===== src/rtl/mfcc_pkg.sv =====
// Shared MFCC chain constants and state types.
// Used by the cepstral frame reader and its bank register file.
package mfcc_pkg;

  localparam int NUM_CEPS   = 12;
  localparam int CEPS_WIDTH = 16;
  localparam int PTR_WIDTH  = $clog2(NUM_CEPS);
  localparam int CNT_WIDTH  = 16;

  localparam logic [PTR_WIDTH-1:0] LAST_PTR =
    PTR_WIDTH'(NUM_CEPS - 1);

  typedef enum logic {
    FREE,
    FULL
  } bank_state_t;

  typedef enum logic {
    IDLE,
    STREAM
  } rd_state_t;

endpackage


===== src/rtl/ceps_bank_rf.sv =====
// Two-bank cepstral coefficient register file.
// One write port, one combinational read port.
module ceps_bank_rf
  import mfcc_pkg::*;
(
  input  logic                  clk,
  input  logic                  we,
  input  logic                  wr_bank,
  input  logic [PTR_WIDTH-1:0]  wr_idx,
  input  logic [CEPS_WIDTH-1:0] wr_data,
  input  logic                  rd_bank,
  input  logic [PTR_WIDTH-1:0]  rd_idx,
  output logic [CEPS_WIDTH-1:0] rd_data
);

  logic [CEPS_WIDTH-1:0] mem [2][NUM_CEPS];

  always_ff @(posedge clk) begin
    if (we && (wr_idx <= LAST_PTR))
      mem[wr_bank][wr_idx] <= wr_data;
  end

  assign rd_data = (rd_idx <= LAST_PTR) ?
                   mem[rd_bank][rd_idx] : '0;

endmodule


===== src/rtl/ceps_frame_reader.sv =====
// Ping-pong capture of DCT cepstral frames and
// in-order valid/ready streaming to the consumer.
module ceps_frame_reader
  import mfcc_pkg::*;
(
  input  logic                  clk,
  input  logic                  rst,
  input  logic                  in_valid_i,
  input  logic [PTR_WIDTH-1:0]  ceps_ptr_i,
  input  logic [CEPS_WIDTH-1:0] ceps_i,
  input  logic                  frame_done_i,
  output logic                  out_valid_o,
  input  logic                  out_ready_i,
  output logic [CEPS_WIDTH-1:0] out_data_o,
  output logic [PTR_WIDTH-1:0]  out_ptr_o,
  output logic                  out_last_o,
  output logic                  overrun_o,
  output logic                  incomplete_o,
  output logic [CNT_WIDTH-1:0]  frame_count_o,
  output logic [CNT_WIDTH-1:0]  drop_count_o
);

  bank_state_t           bank_q [2];
  bank_state_t           bank_d [2];
  rd_state_t             st_q, st_d;
  logic                  wr_bank_q, wr_bank_d;
  logic                  rd_bank_q, rd_bank_d;
  logic                  discard_q, discard_d;
  logic [NUM_CEPS-1:0]   mask_q, mask_d;
  logic                  valid_d, last_d;
  logic [CEPS_WIDTH-1:0] data_d;
  logic [PTR_WIDTH-1:0]  ptr_d;
  logic                  overrun_d, incomplete_d;
  logic [CNT_WIDTH-1:0]  frame_d, drop_d;
  logic                  drop_inc;

  logic                  wr_en;
  logic [NUM_CEPS-1:0]   wr_bit;
  logic                  xfer;
  logic [PTR_WIDTH-1:0]  rd_idx;
  logic [CEPS_WIDTH-1:0] rd_data;

  assign wr_en  = in_valid_i && !discard_q &&
                  (ceps_ptr_i <= LAST_PTR);
  assign wr_bit = wr_en ?
                  (NUM_CEPS'(1) << ceps_ptr_i) : '0;
  assign xfer   = out_valid_o && out_ready_i;
  assign rd_idx = (st_q == IDLE) ?
                  '0 : out_ptr_o + 1'b1;

  ceps_bank_rf u_rf (
    .clk     (clk),
    .we      (wr_en),
    .wr_bank (wr_bank_q),
    .wr_idx  (ceps_ptr_i),
    .wr_data (ceps_i),
    .rd_bank (rd_bank_q),
    .rd_idx  (rd_idx),
    .rd_data (rd_data)
  );

  always_comb begin
    bank_d       = bank_q;
    st_d         = st_q;
    wr_bank_d    = wr_bank_q;
    rd_bank_d    = rd_bank_q;
    discard_d    = discard_q;
    mask_d       = mask_q | wr_bit;
    valid_d      = out_valid_o;
    data_d       = out_data_o;
    ptr_d        = out_ptr_o;
    last_d       = out_last_o;
    overrun_d    = overrun_o;
    incomplete_d = 1'b0;
    frame_d      = frame_count_o;
    drop_d       = drop_count_o;
    drop_inc     = 1'b0;

    unique case (st_q)
      IDLE: begin
        if (bank_q[rd_bank_q] == FULL) begin
          valid_d = 1'b1;
          data_d  = rd_data;
          ptr_d   = '0;
          last_d  = (LAST_PTR == '0);
          st_d    = STREAM;
        end
      end
      STREAM: begin
        if (xfer && out_last_o) begin
          valid_d           = 1'b0;
          last_d            = 1'b0;
          bank_d[rd_bank_q] = FREE;
          rd_bank_d         = ~rd_bank_q;
          frame_d           = frame_count_o + 1'b1;
          st_d              = IDLE;
        end else if (xfer) begin
          data_d = rd_data;
          ptr_d  = rd_idx;
          last_d = (rd_idx == LAST_PTR);
        end
      end
      default: st_d = IDLE;
    endcase

    // bank_d already reflects a bank freed this cycle
    if (frame_done_i) begin
      if (discard_q) begin
        drop_inc  = 1'b1;
        overrun_d = 1'b1;
        if (bank_d[0] == FREE) begin
          discard_d = 1'b0;
          wr_bank_d = 1'b0;
        end else if (bank_d[1] == FREE) begin
          discard_d = 1'b0;
          wr_bank_d = 1'b1;
        end
      end else if (&mask_d) begin
        bank_d[wr_bank_q] = FULL;
        mask_d            = '0;
        if (bank_d[~wr_bank_q] == FREE)
          wr_bank_d = ~wr_bank_q;
        else
          discard_d = 1'b1;
      end else begin
        incomplete_d = 1'b1;
        drop_inc     = 1'b1;
        mask_d       = '0;
      end
    end

    if (drop_inc && (drop_count_o != '1))
      drop_d = drop_count_o + 1'b1;
  end

  always_ff @(posedge clk) begin
    if (rst) begin
      bank_q[0]     <= FREE;
      bank_q[1]     <= FREE;
      st_q          <= IDLE;
      wr_bank_q     <= 1'b0;
      rd_bank_q     <= 1'b0;
      discard_q     <= 1'b0;
      mask_q        <= '0;
      out_valid_o   <= 1'b0;
      out_data_o    <= '0;
      out_ptr_o     <= '0;
      out_last_o    <= 1'b0;
      overrun_o     <= 1'b0;
      incomplete_o  <= 1'b0;
      frame_count_o <= '0;
      drop_count_o  <= '0;
    end else begin
      bank_q        <= bank_d;
      st_q          <= st_d;
      wr_bank_q     <= wr_bank_d;
      rd_bank_q     <= rd_bank_d;
      discard_q     <= discard_d;
      mask_q        <= mask_d;
      out_valid_o   <= valid_d;
      out_data_o    <= data_d;
      out_ptr_o     <= ptr_d;
      out_last_o    <= last_d;
      overrun_o     <= overrun_d;
      incomplete_o  <= incomplete_d;
      frame_count_o <= frame_d;
      drop_count_o  <= drop_d;
    end
  end

endmodule


===== config.mk =====
export PLATFORM = ihp-sg13g2
export DESIGN_NAME = ceps_frame_reader
export DESIGN_NICKNAME = d
export VERILOG_FILES = /design/src/rtl/mfcc_pkg.sv /design/src/rtl/ceps_bank_rf.sv /design/src/rtl/ceps_frame_reader.sv
export SDC_FILE = /design/constraint.sdc
export NUM_CORES = 1
export LEC_CHECK = 0
export ABC_CLOCK_PERIOD_IN_PS = 1740
export BUFFER_PORTS_ARGS = -buffer_cell sg13g2_buf_2
export CELL_PAD_IN_SITES_DETAIL_PLACEMENT = 1
export CELL_PAD_IN_SITES_GLOBAL_PLACEMENT = 1
export CORE_AREA = 18 18 223 429
export CTS_CLUSTER_DIAMETER = 150
export DETAILED_ROUTE_END_ITERATION = 7
export DIE_AREA = 0 0 241 447
export PLACE_DENSITY = 0.76
export SYNTH_ARGS = -nofsm -noshare
export SYNTH_HDL_FRONTEND = slang
export SYNTH_SLANG_ARGS = --single-unit
export TNS_END_PERCENT = 1

===== constraint.sdc =====
create_clock -name clk -period 1.74 [get_ports clk]
set_clock_uncertainty 0.1 [all_clocks]
set_input_delay 0.348 -clock clk [delete_from_list [all_inputs] [get_ports clk]]
set_output_delay 0.348 -clock clk [all_outputs]
set_load 0.02 [all_outputs]

# == Yosys cells after proc, flatten, opt, wreduce, memory -nomap -nowiden ==
# Memory sizes are Yosys's and may differ from the RTL's. A register that Yosys moved wholly into a read port is not among the register bits.
# Index checks and enable logic that the tools add are counted.
# word_totals
ff_bits,74
ram_bits,384
inputBits,25
out_inout_bits,56
word_cells,131
memories,1
# classes
add_sub_neg,3
magnitude_cmp,10
eq_ne,9
shift,1
mux,60
bitwise,13
n_reduce_logical,19
# memory_table
memory,depth,width,read_ports,rd_clocked_by_memory_dff,wr,line,rtl
u_rf.mem,2,192,1,1,1,ceps_bank_rf.sv:16,logic [CEPS_WIDTH-1:0] mem [2][NUM_CEPS];
# ops
operator,n
2-to-1 mux 192 bit,1
2-to-1 mux 16 bit,7
binary-select mux 16 bit (select 4 bit),1
demux 16 bit (select 4 bit),1
2-to-1 mux 12 bit,3
"adder 16 x 1 -> 16 bit, second input constant",2
one-hot mux 16 bit (2 select lines),1
2-to-1 mux 1 bit,31
2-to-1 mux 4 bit,4
"!= test 16 bit, second input constant",1
OR 12 bit,1
AND reduction 12 bit,1
"left shift 1 x 4 -> 12 bit, first input constant",1
">= comparator 5 bit, second input constant",2
2-to-1 mux 2 bit,5
NOT 4 -> 5 bit,2
logical AND 1 bit,9
"less-or-equal comparator 4 bit, second input constant",2
one-hot mux 4 bit (2 select lines),1
AND reduction 2 bit,4
">= comparator 2 bit, second input constant",3
"!= test 2 x 1 -> 1 bit, second input constant",3
NOT 1 -> 2 bit,3
one-hot mux 1 bit (2 select lines),3
17 further kinds,23

# == Depth between registers and ports, before layout ==
# Gate-level depths: netlist (run 1).
# depth
depth_word,16
mapped_depth,13
mapped_depth_nobuf,7

# == Cells and area by module ==
# From an unflattened synthesis (run 1), not the netlist that was laid out.
# hier_totals
cells_unflattened,1614
area_unflattened_um2,39783.2
# by_module_without_submodules
mod,instances,cells_each,area_each_um2,seq_area_each_um2
ceps_bank_rf,1,1186,32863.1,18811.7
ceps_frame_reader,1,428,6920.1,3625.2

# == Worst setup path after synthesis (run 1) ==
# No wires, ideal clock.
# synth_timing
path_type,input to register
start,input out_ready_i
end,register frame_count_o[15]
setup_ps,120
arrival_ps,1485
required_ps,1520
setup_slack_ps,34
path_stages,10
path_buffers,3
cell_sequence,and4_1 buf_8 nand4_1 nor2_2 buf_8 and4_1 buf_8 nand4_1 xor2_1 nor2_2
# synth_between
elab_chain_len,3
# synth_rtl
element,line,rtl
from (decl),ceps_frame_reader.sv:13,"input logic out_ready_i,"
logical AND 1 bit,ceps_frame_reader.sv:47,assign xfer = out_valid_o && out_ready_i;
logical AND 1 bit,ceps_frame_reader.sv:90,if (xfer && out_last_o) begin
AND reduction 2 bit (no line),n/a,
to (signal assigned),ceps_frame_reader.sv:166,frame_count_o <= frame_d;
to (decl),ceps_frame_reader.sv:19,"output logic [CNT_WIDTH-1:0] frame_count_o,"
# Every way passes these cells.
# A chain may end at the register's enable or synchronous reset.

# == Worst setup path after layout (run 1) ==
# layout_timing
start,register out_ptr_o[2]
end,register out_data_o[1]
# layout_between
elab_chain_len,10
elab_cells_between_ends,12
cone_classes,1 x add/sub; 1 x order compare; 9 x mux; 1 x bitwise
# layout_rtl
element,line,rtl
from (decl),ceps_frame_reader.sv:15,"output logic [PTR_WIDTH-1:0] out_ptr_o,"
from (signal assigned),ceps_frame_reader.sv:162,out_ptr_o <= ptr_d;
adder 4 x 1 -> 4 bit (*),ceps_frame_reader.sv:49,'0 : out_ptr_o + 1'b1;
2-to-1 mux 4 bit (*),ceps_frame_reader.sv:48,assign rd_idx = (st_q == IDLE) ?
NOT 4 -> 5 bit (implied by the code),ceps_bank_rf.sv:24,mem[rd_bank][rd_idx] : '0;
binary-select mux 16 bit (select 4 bit),ceps_bank_rf.sv:24,
2-to-1 mux 16 bit (implied by the code) (2 in a row),ceps_bank_rf.sv:24,
2-to-1 mux 16 bit (*),ceps_bank_rf.sv:23,assign rd_data = (rd_idx <= LAST_PTR) ?
2-to-1 mux 16 bit,ceps_frame_reader.sv:97,end else if (xfer) begin
2-to-1 mux 16 bit,ceps_frame_reader.sv:90,
one-hot mux 16 bit (2 select lines) (*),ceps_frame_reader.sv:79,unique case (st_q)
to (signal assigned),ceps_frame_reader.sv:161,out_data_o <= data_d;
to (decl),ceps_frame_reader.sv:14,"output logic [CEPS_WIDTH-1:0] out_data_o,"
# Every way passes the cells marked *; elsewhere a longest branch is shown, timed or not. The select of a mux whose other input is x is not followed.

==> results of run 1 <==
worst paths after layout:
kind / start / end / slack [ps] / cells after the start
setup / recovery: out_ptr_o[2]$_SDFFE_PP0P_ / out_data_o[1]$_SDFFE_PP0P_ / 40 / 9
hold reg to reg: overrun_o$_SDFFE_PP0P_ / overrun_o$_SDFFE_PP0P_ / 200 / 2
hold / removal: ceps_i[0] / u_rf.mem[1][48]$_DFFE_PP_ / 190 / 2
setup reg to reg: out_ptr_o[2]$_SDFFE_PP0P_ / out_data_o[1]$_SDFFE_PP0P_ / 40 / 9
layout make-up:
class | count | area share, %
clock buffer | 82 | 7.60
inverter | 24 | 0.271
multi-input combinational | 941 | 30.8
sequential | 459 | 46.0
tie | 459 | 6.81
timing repair buffer | 367 | 8.55
state kept, by name, summed over array words and instances (netlist names), named ones only:
register	count
overrun_o	1
out_valid_o	1
bank_q	2
out_ptr_o	4
st_q	1
frame_count_o	16
mask_q	12
out_last_o	1
out_data_o	16
wr_bank_q	1
incomplete_o	1
u_rf.mem	384
discard_q	1
drop_count_o	16
rd_bank_q	1
kinds of logic after synthesis:
kind of cell	after synthesis	synth area share, %
other	1	0.0183
AND/OR/NAND/NOR	315	7.17
AO/OA/AOI/OAI	97	2.55
multiplexers	509	27.4
flip-flops	459	56.7
XOR/XNOR	20	0.732
buffers and inverters	226	5.48
power by group through the flow:
stage | registers [mW] | logic [mW] | clock network [mW]
4_1_cts | 16.0 | 1.69 | 10.2
5_1_grt | 16.1 | 1.85 | 10.6
6_report | 16.0 | 1.71 | 10.2
3_3_place_gp | 16.1 | 1.63 | 0
2_1_floorplan | 16.0 | 1.29 | 0
3_5_place_dp | 16.1 | 1.66 | 0
worst reg2reg max path, stage delays in order, from the launching register on:
cell	delay [ps]
sg13g2_dfrbpq_2	220
sg13g2_nand3_1	90
sg13g2_buf_4	100
sg13g2_mux2_1	190
sg13g2_buf_8	120
sg13g2_nor4_2	270
sg13g2_buf_2	180
sg13g2_a22oi_1	120
sg13g2_nand2b_1	140
sg13g2_nand4_1	60
stage by stage:
step	area, um^2	cells	hold WS, ps
floorplan	43000	2085	174
global placement	45000	2241	187
detailed placement	45000	2241	198
CTS	48800	2326	137
global route	48900	2332	143
finish	48900	2332	188
layout by cell type, fill, tap and decap left out, drive strengths merged:
| cell | n |
|---|---|
| a21o | 2 |
| a21oi | 45 |
| a221oi | 7 |
| a22oi | 27 |
| and2 | 23 |
| and3 | 2 |
| and4 | 9 |
| buf | 449 |
| dfrbpq | 459 |
| inv | 24 |
| mux2 | 428 |
| mux4 | 81 |
| nand2 | 60 |
| nand2b | 17 |
| nand3 | 37 |
| nand4 | 33 |
| nor2 | 70 |
| nor2b | 20 |
| nor3 | 16 |
| nor4 | 15 |
| o21ai | 16 |
| or2 | 3 |
| or3 | 8 |
| or4 | 2 |
| tiehi | 459 |
| xnor2 | 7 |
| xor2 | 13 |
layer usage:
metal	routed length (um)	share of wire, %
Metal2	53100	63
Metal3	29000	34
Metal4	2340	2.8
Metal5	2	0.0024
what timing repair did:
| action | 4_1_cts | 5_1_grt |
|---|---|---|
| setup buffers | 3 | 6 |
| hold endpoints to repair | 0 | 0 |
| resized for setup | 8 | 12 |
| setup endpoints to repair | 12 | 24 |
| pin swaps | 3 | 3 |
==> impl_summary.log, run 1 <==
INFO  metric status = complete, but fails checks
INFO  metric violations_in_the_final_reports = max-fanout violations
INFO  metric grt_pass1_wl = 125,000 um
INFO  metric synth_ff_type = sg13g2_dfrbpq_1
INFO  metric average_wire_length_per_cell_after_detail_routing = 36.2 um
INFO  metric ios = 81
INFO  metric detail_route.vias_per_cell = 6.19
INFO  metric syn_inst = 1,627
INFO  metric power_frac_clock = 36.4%
INFO  metric post_layout_power = between 20 and 30 mW
INFO  metric cts_tree = done
INFO  metric initial_utilization = 47.5%
INFO  metric max-slew-margin-rel = 87.2%
INFO  metric place_ws = -163 ps
INFO  metric power.internal = 23.5 mW
INFO  metric insertedDiodeCount = 0
INFO  metric startpoint_type = flip-flop
INFO  metric grt_antenna_before_repair = 0
INFO  metric endpoint_kind = flip-flop
INFO  metric globalRouteTotalUtil = 10.3%
INFO  metric ff_latch_area = 0.0225 mm^2
INFO  metric area.growth.synth_to_final = 23.3%
INFO  metric vdd_drop_max = about 0.009 V
INFO  metric layout_min_cycle_time = 1700 ps
INFO  metric power.density = 571 mW/mm^2
INFO  metric setup_viol = 0
INFO  metric number_of_buffers_added_to_fix_hold_violations_after_cts = 0
INFO  metric synth.top_cells.by_count = sg13g2_dfrbpq_1 (459), sg13g2_mux2_1 (428), sg13g2_buf_1 (104)
INFO  metric power_leakage = 2320 nW
INFO  metric timing.final.max_slew_violations = 0
INFO  metric max_fanout_violation_count = 1
INFO  metric cts_htree_levels = 4
INFO  metric ys_ff_latch = 459
INFO  metric net-switching-power = around 4.4 mW
INFO  metric multiInputGateArea = 0.0151 mm^2
INFO  metric ys_types = 37
INFO  metric post_synth_main_area_contributors = sg13g2_dfrbpq_1 (57%), sg13g2_mux2_1 (20%), sg13g2_mux4_1 (7.8%)
INFO  metric cts.clk_slew.worst_paths = 20 ps
INFO  metric timing_worst_setup_path_type = reg2reg
INFO  metric required_time_of_the_critical_path = 1830 ps
INFO  metric summed_negative_setup_slack_over_all_endpoints = 0 ps
INFO  metric post-route-drc-count = 0
INFO  metric fp.dieArea = around 0.11 mm^2
INFO  metric die_h = 447 um
INFO  metric final_layout_size_suffix_gt1_share = 13.8%
INFO  metric proportion_of_total_power_due_to_net_switching = 15.8%
INFO  metric post-synth-top-area-cell = sg13g2_dfrbpq_1
INFO  metric grt_remaining_overflow = 0
INFO  metric synth_area_per_cell = 24.4 um^2
INFO  metric grt_start_max_net_pins = 17
INFO  metric layout.filler_cells = 4,790
INFO  metric timing.critical_path.max_delay_family = simple AND/OR/NAND/NOR gates
INFO  metric worst_hold_path_type = in2reg
INFO  metric detail_route.iter0.violations = 864
INFO  metric first_global_vias = 15,400
INFO  metric grt.metal2_usage = 30.2%
INFO  metric worst_path_largest_cell_delay = 270 ps
INFO  metric layout.nets = 2,352
INFO  metric cp_max_fanout = 6
INFO  metric core_area = between 0.08 and 0.09 mm^2
INFO  metric final_hold_viol_count = 0
INFO  metric post-route-worst-setup-slack = around 39 ps
INFO  metric worstPathCellList = nand3_1, buf_4, mux2_1, buf_8, nor4_2, buf_2, a22oi_1, nand2b_1, nand4_1
INFO  metric cts.root.buffer_cell = sg13g2_buf_16
INFO  metric drt-pass1-iter-count = 4
INFO  metric gpl.final_weighted_congestion = 0.465
INFO  metric clkSinkCount = 459
INFO  metric clockBufferDepth = 3
INFO  metric post-synth-top-count-cell = sg13g2_dfrbpq_1
INFO  metric grt.busiest_layer = Metal2
INFO  metric cts-buffers-inserted = 75
INFO  metric place_hpwl = 64,700 um
INFO  metric maxCapViolations = 0
INFO  metric ant_nets = 0
INFO  metric synth_largest_type_area_fraction = 56.7%
INFO  metric layout_worst_path_cycle_share = between 90% and 100%
INFO  metric max_freq = 588 MHz
INFO  metric crit_path_top_delay_cell = sg13g2_nor4_2
INFO  metric final_util = 58.6%
INFO  metric floorplan.die.width = between 200 and 250 um
INFO  metric rows = 108
INFO  metric port_buffers = 80
INFO  metric power.sequential.fraction = 57.4%
INFO  metric yosysSeqAreaShare = roughly 57%
INFO  metric cp.arrival = about 1800 ps
INFO  metric clock_latency = 320 ps
INFO  metric path_buf_inv = 3
INFO  metric grt_setup_unrepaired = true
INFO  metric postRouteWirelength = 84,500 um
INFO  metric use_metal4 = 0.494%
INFO  metric post_syn_area = 0.0397 mm^2
INFO  metric vias = 14,400
INFO  metric number_of_tap_cells_added_at_floorplan = 0
INFO  metric power_frac_comb = around 6%
INFO  metric max_slew.worst_pin.slew = 322 ps
INFO  metric global_routing_metal3_resource_utilization = between 10% and 20%
INFO  metric synth_warnings = 1
(Power assumes the default switching activity.)
==> inputs of run 2 (changes only) <==
Settings changed: CORE_AREA 18 18 223 429 to 18 18 223 430, DIE_AREA 0 0 241 447 to 0 0 241 448, SYNTH_HIERARCHICAL set to 1.
==> run 2 against run 1 <==
The run still ends with max-fanout violations unresolved. Non-clock buffer count is 32 higher. Utilization is 1.2 points higher. First-iteration DRC count is 3.8% higher. Sequential cell count is 1 lower. Clock power hardly changed. Largest cell class unchanged. Largest power group unchanged.
==> impl_summary.log, run 2 <==
INFO  metric synth.area.mux_share = 27.8%
INFO  metric detailroute.wirelength.metal4 = around 3000 um
INFO  metric die_h = 448 um
INFO  metric post_syn_area = 0.0398 mm^2
INFO  metric max-slew-margin-rel = 89.0%
INFO  metric max_freq = 586 MHz
INFO  metric vdd_drop_max = between 0.009 and 0.01 V
INFO  metric cts-buffers-inserted = 75
INFO  metric power.sequential.fraction = 57.7%
INFO  metric post_layout_power = approximately 29 mW
INFO  metric grt_setup_unrepaired = true
INFO  metric power_frac_clock = a little over a third
INFO  metric required_time_of_the_critical_path = 1830 ps
INFO  metric worst_setup_path_startpoint = out_ptr_o[1]$_SDFFE_PP0P_
INFO  metric max_flop_register = u_rf/mem
INFO  metric synth_area_per_cell = 24.6 um^2
INFO  metric cts.root.buffer_cell = sg13g2_buf_16
INFO  metric startpoint_type = flip-flop
INFO  metric clockBufferDepth = 3
INFO  metric rrSetupSlack = 30 ps
INFO  metric port_buffers = 80
INFO  metric grt_remaining_overflow = 0
INFO  metric grt_start_max_net_pins = 17
INFO  metric postRouteWirelength = just under 90,000 um
INFO  metric globalRouteTotalUtil = 10.6%
INFO  metric timing_worst_setup_path_type = reg2reg
INFO  metric final_hold_viol_count = 0
INFO  metric detail_route.iter0.violations = 897
INFO  metric worst_path_largest_cell_delay = 270 ps
INFO  metric synth.top_cells.by_count = sg13g2_dfrbpq_1 (458), sg13g2_mux2_1 (367), sg13g2_nor2_1 (93)
INFO  metric cts_htree_levels = 4
INFO  metric worstPathCellList = xnor2_1, nor2_2, buf_8, buf_4, buf_8, buf_8, mux4_1, mux2_2, nand2_1, nand2_1, nand2_1, a21oi_1
INFO  metric cp.arrival = 1800 ps
INFO  metric net-switching-power = ~4.8 mW
INFO  metric ys_types = 38
INFO  metric endpoint_kind = flip-flop
INFO  metric final_layout_size_suffix_gt1_share = 16.7%
INFO  metric detail_route.vias_per_cell = 6.13
INFO  metric timing.critical_path.max_delay_family = multiplexers
INFO  metric cts.clk_slew.worst_paths = 20 ps
INFO  metric ys_ff_latch = 458
INFO  metric crit_path_top_delay_cell = sg13g2_mux4_1
INFO  metric wirelength_metal2 = about 54,000 um
INFO  metric synth_largest_type_area_fraction = 56.4%
INFO  metric max_fanout_violation_count = 1
INFO  metric layout_min_cycle_time = 1710 ps
INFO  metric synth_ff_type = sg13g2_dfrbpq_1
INFO  metric number_of_buffers_added_to_fix_hold_violations_after_cts = 0
INFO  metric worst_hold_path_type = in2reg
INFO  metric power.density = 584 mW/mm^2
INFO  metric syn_inst = 1,614
INFO  metric hp-start = ceps_i[13]
INFO  metric power.internal = 24.4 mW
INFO  metric grt_pass1_wl = 129,000 um
INFO  metric drt-pass1-iter-count = 5
INFO  metric vias = about 15,000
INFO  metric proportion_of_total_power_due_to_net_switching = 16.3%
INFO  metric post-route-drc-count = 0
INFO  metric layout.nets = between 2,000 and 2,500
INFO  metric synth_compound_area_share = about 3%
INFO  metric place_hpwl = approximately 68,000 um
INFO  metric core_area = around 0.083 mm^2
INFO  metric final_common_cell = sg13g2_tiehi
INFO  metric initial_utilization = 47.7%
INFO  metric final_util = 59.8%
INFO  metric insertedDiodeCount = 0
INFO  metric synth_comb_area_leader = multiplexers
INFO  metric power_leakage = approximately 2300 nW
INFO  metric synth_warnings = 4
INFO  metric summed_negative_setup_slack_over_all_endpoints = 0 ps
INFO  metric post_synth_main_area_contributors = sg13g2_dfrbpq_1 (56%), sg13g2_mux2_1 (17%), sg13g2_mux4_1 (8.6%)
INFO  metric setup_viol = 0
INFO  metric floorplan.die.width = 241 um
INFO  metric metal3RoutedLength = 30,600 um
INFO  metric post_synth_xor_area_fraction = 0.730%
INFO  metric clock_latency = 320 ps
INFO  metric max_slew.worst_pin.slew = 276 ps
INFO  metric maxCapViolations = 0
INFO  metric post-synth-top-area-cell = sg13g2_dfrbpq_1
INFO  metric gpl.final_weighted_congestion = 0.452
INFO  metric layout_worst_path_cycle_share = 98.1%
INFO  metric power_frac_comb = 7.4%
INFO  metric timing.final.max_slew_violations = 0
INFO  metric fp.dieArea = 0.108 mm^2
INFO  metric grt_antenna_before_repair = 0
INFO  metric post-synth-top-count-cell = sg13g2_dfrbpq_1
INFO  metric violations_in_the_final_reports = max-fanout violations
INFO  metric first_global_vias = 15,700
INFO  metric most-common-layout-cells = sg13g2_tiehi (458), sg13g2_dfrbpq_1 (456), sg13g2_mux2_1 (361)
INFO  metric cp_max_fanout = 6
INFO  metric average_wire_length_per_cell_after_detail_routing = 36.6 um
INFO  metric number_of_tap_cells_added_at_floorplan = 0
INFO  metric ios = slightly above 80
INFO  metric rows = approximately 110
INFO  metric flip_flop_count_of_the_largest_register_all_copies_and_words_added = 384
INFO  metric cts_tree = done
INFO  metric rr_startpoint = out_ptr_o[1]$_SDFFE_PP0P_
INFO  metric clkSinkCount = 458
INFO  metric area.growth.synth_to_final = 25.5%
INFO  metric synthSimpleGateAreaFrac = 7.16%
INFO  metric path_buf_inv = 4
INFO  metric ant_nets = 0
INFO  metric yosysSeqAreaShare = a little under three fifths
INFO  metric status = complete, but fails checks
[run 2: cell types whose count changed after synthesis, sizes merged, moves of 5 or more]
cell    previous run  this run
nand4             33        16
nor2              70        94
buf              202       160
nor4              15         6
a21oi             45        63
mux2             428       415
nand3             37        20
inv               24        18
o21ai             16        25
nand2             60        80
mux4              81        90
and4               9         4
nand2b            17        26
[run 2: through the flow]
step / worst slack (ps) / instance area, um^2 / std cells / hold WS [ps]
global route: -62.9 / 49900 / 2391 / 120
floorplan: 17.4 / 43100 / 2070 / 170
CTS: -33.2 / 49800 / 2388 / 112
global placement: -69.5 / 46000 / 2304 / 177
finish: 33.1 / 49900 / 2391 / 176
detailed placement: -135 / 46000 / 2304 / 180
[run 2: repair_timing]
action | in CTS | in global routing
pin swaps | 12 | 16
endpoints found under the setup margin | 16 | 99
resized for setup | 23 | 24
setup buffers | 4 | 4
[run 2: power by group through the flow]
stage / clock network (mW) / logic (mW) / registers (mW)
after floorplan: 0 / 1.62 / 16.7
after global placement: 0 / 2.05 / 16.8
after detailed placement: 0 / 2.11 / 16.9
after CTS: 10.2 / 2.16 / 16.8
after global routing: 10.6 / 2.36 / 16.9
final: 10.2 / 2.17 / 16.8
[run 2: kinds of logic after synthesis]
logic type | after synthesis
DFF | 458
muxes | 505
buffers and inverters | 178
and+or+nand+nor | 328
other | 2
AOI/OAI and AO/OA | 123
xor gates and xnor gates | 20
[run 2: worst paths after layout]
kind	cells after the start	endpoint
worst max-delay path	12	out_data_o[1]$_SDFFE_PP0P_
worst min-delay path	2	u_rf/mem[0][173]$_DFFE_PP_
worst max register to register	12	out_data_o[1]$_SDFFE_PP0P_
worst min register to register	2	overrun_o$_SDFFE_PP0P_
[run 2: cell type report]
class,count,area (um^2)
tie,458,3320
timing repair buffer,399,4860
fill,4764,33600
clock buffer,82,3720
multi-input combinational,976,15500
sequential,458,22400
inverter,18,99.8
[run 2: metal layers]
metal | track usage, % | vias up | part of all wire, %
Metal5 | 0 | - | 0
Metal4 | 0.570 | 0 | 3.4
Metal3 | 13.1 | 271 | 35
Metal2 | 30.8 | 7035 | 62
Metal1 | - | 7346 | -
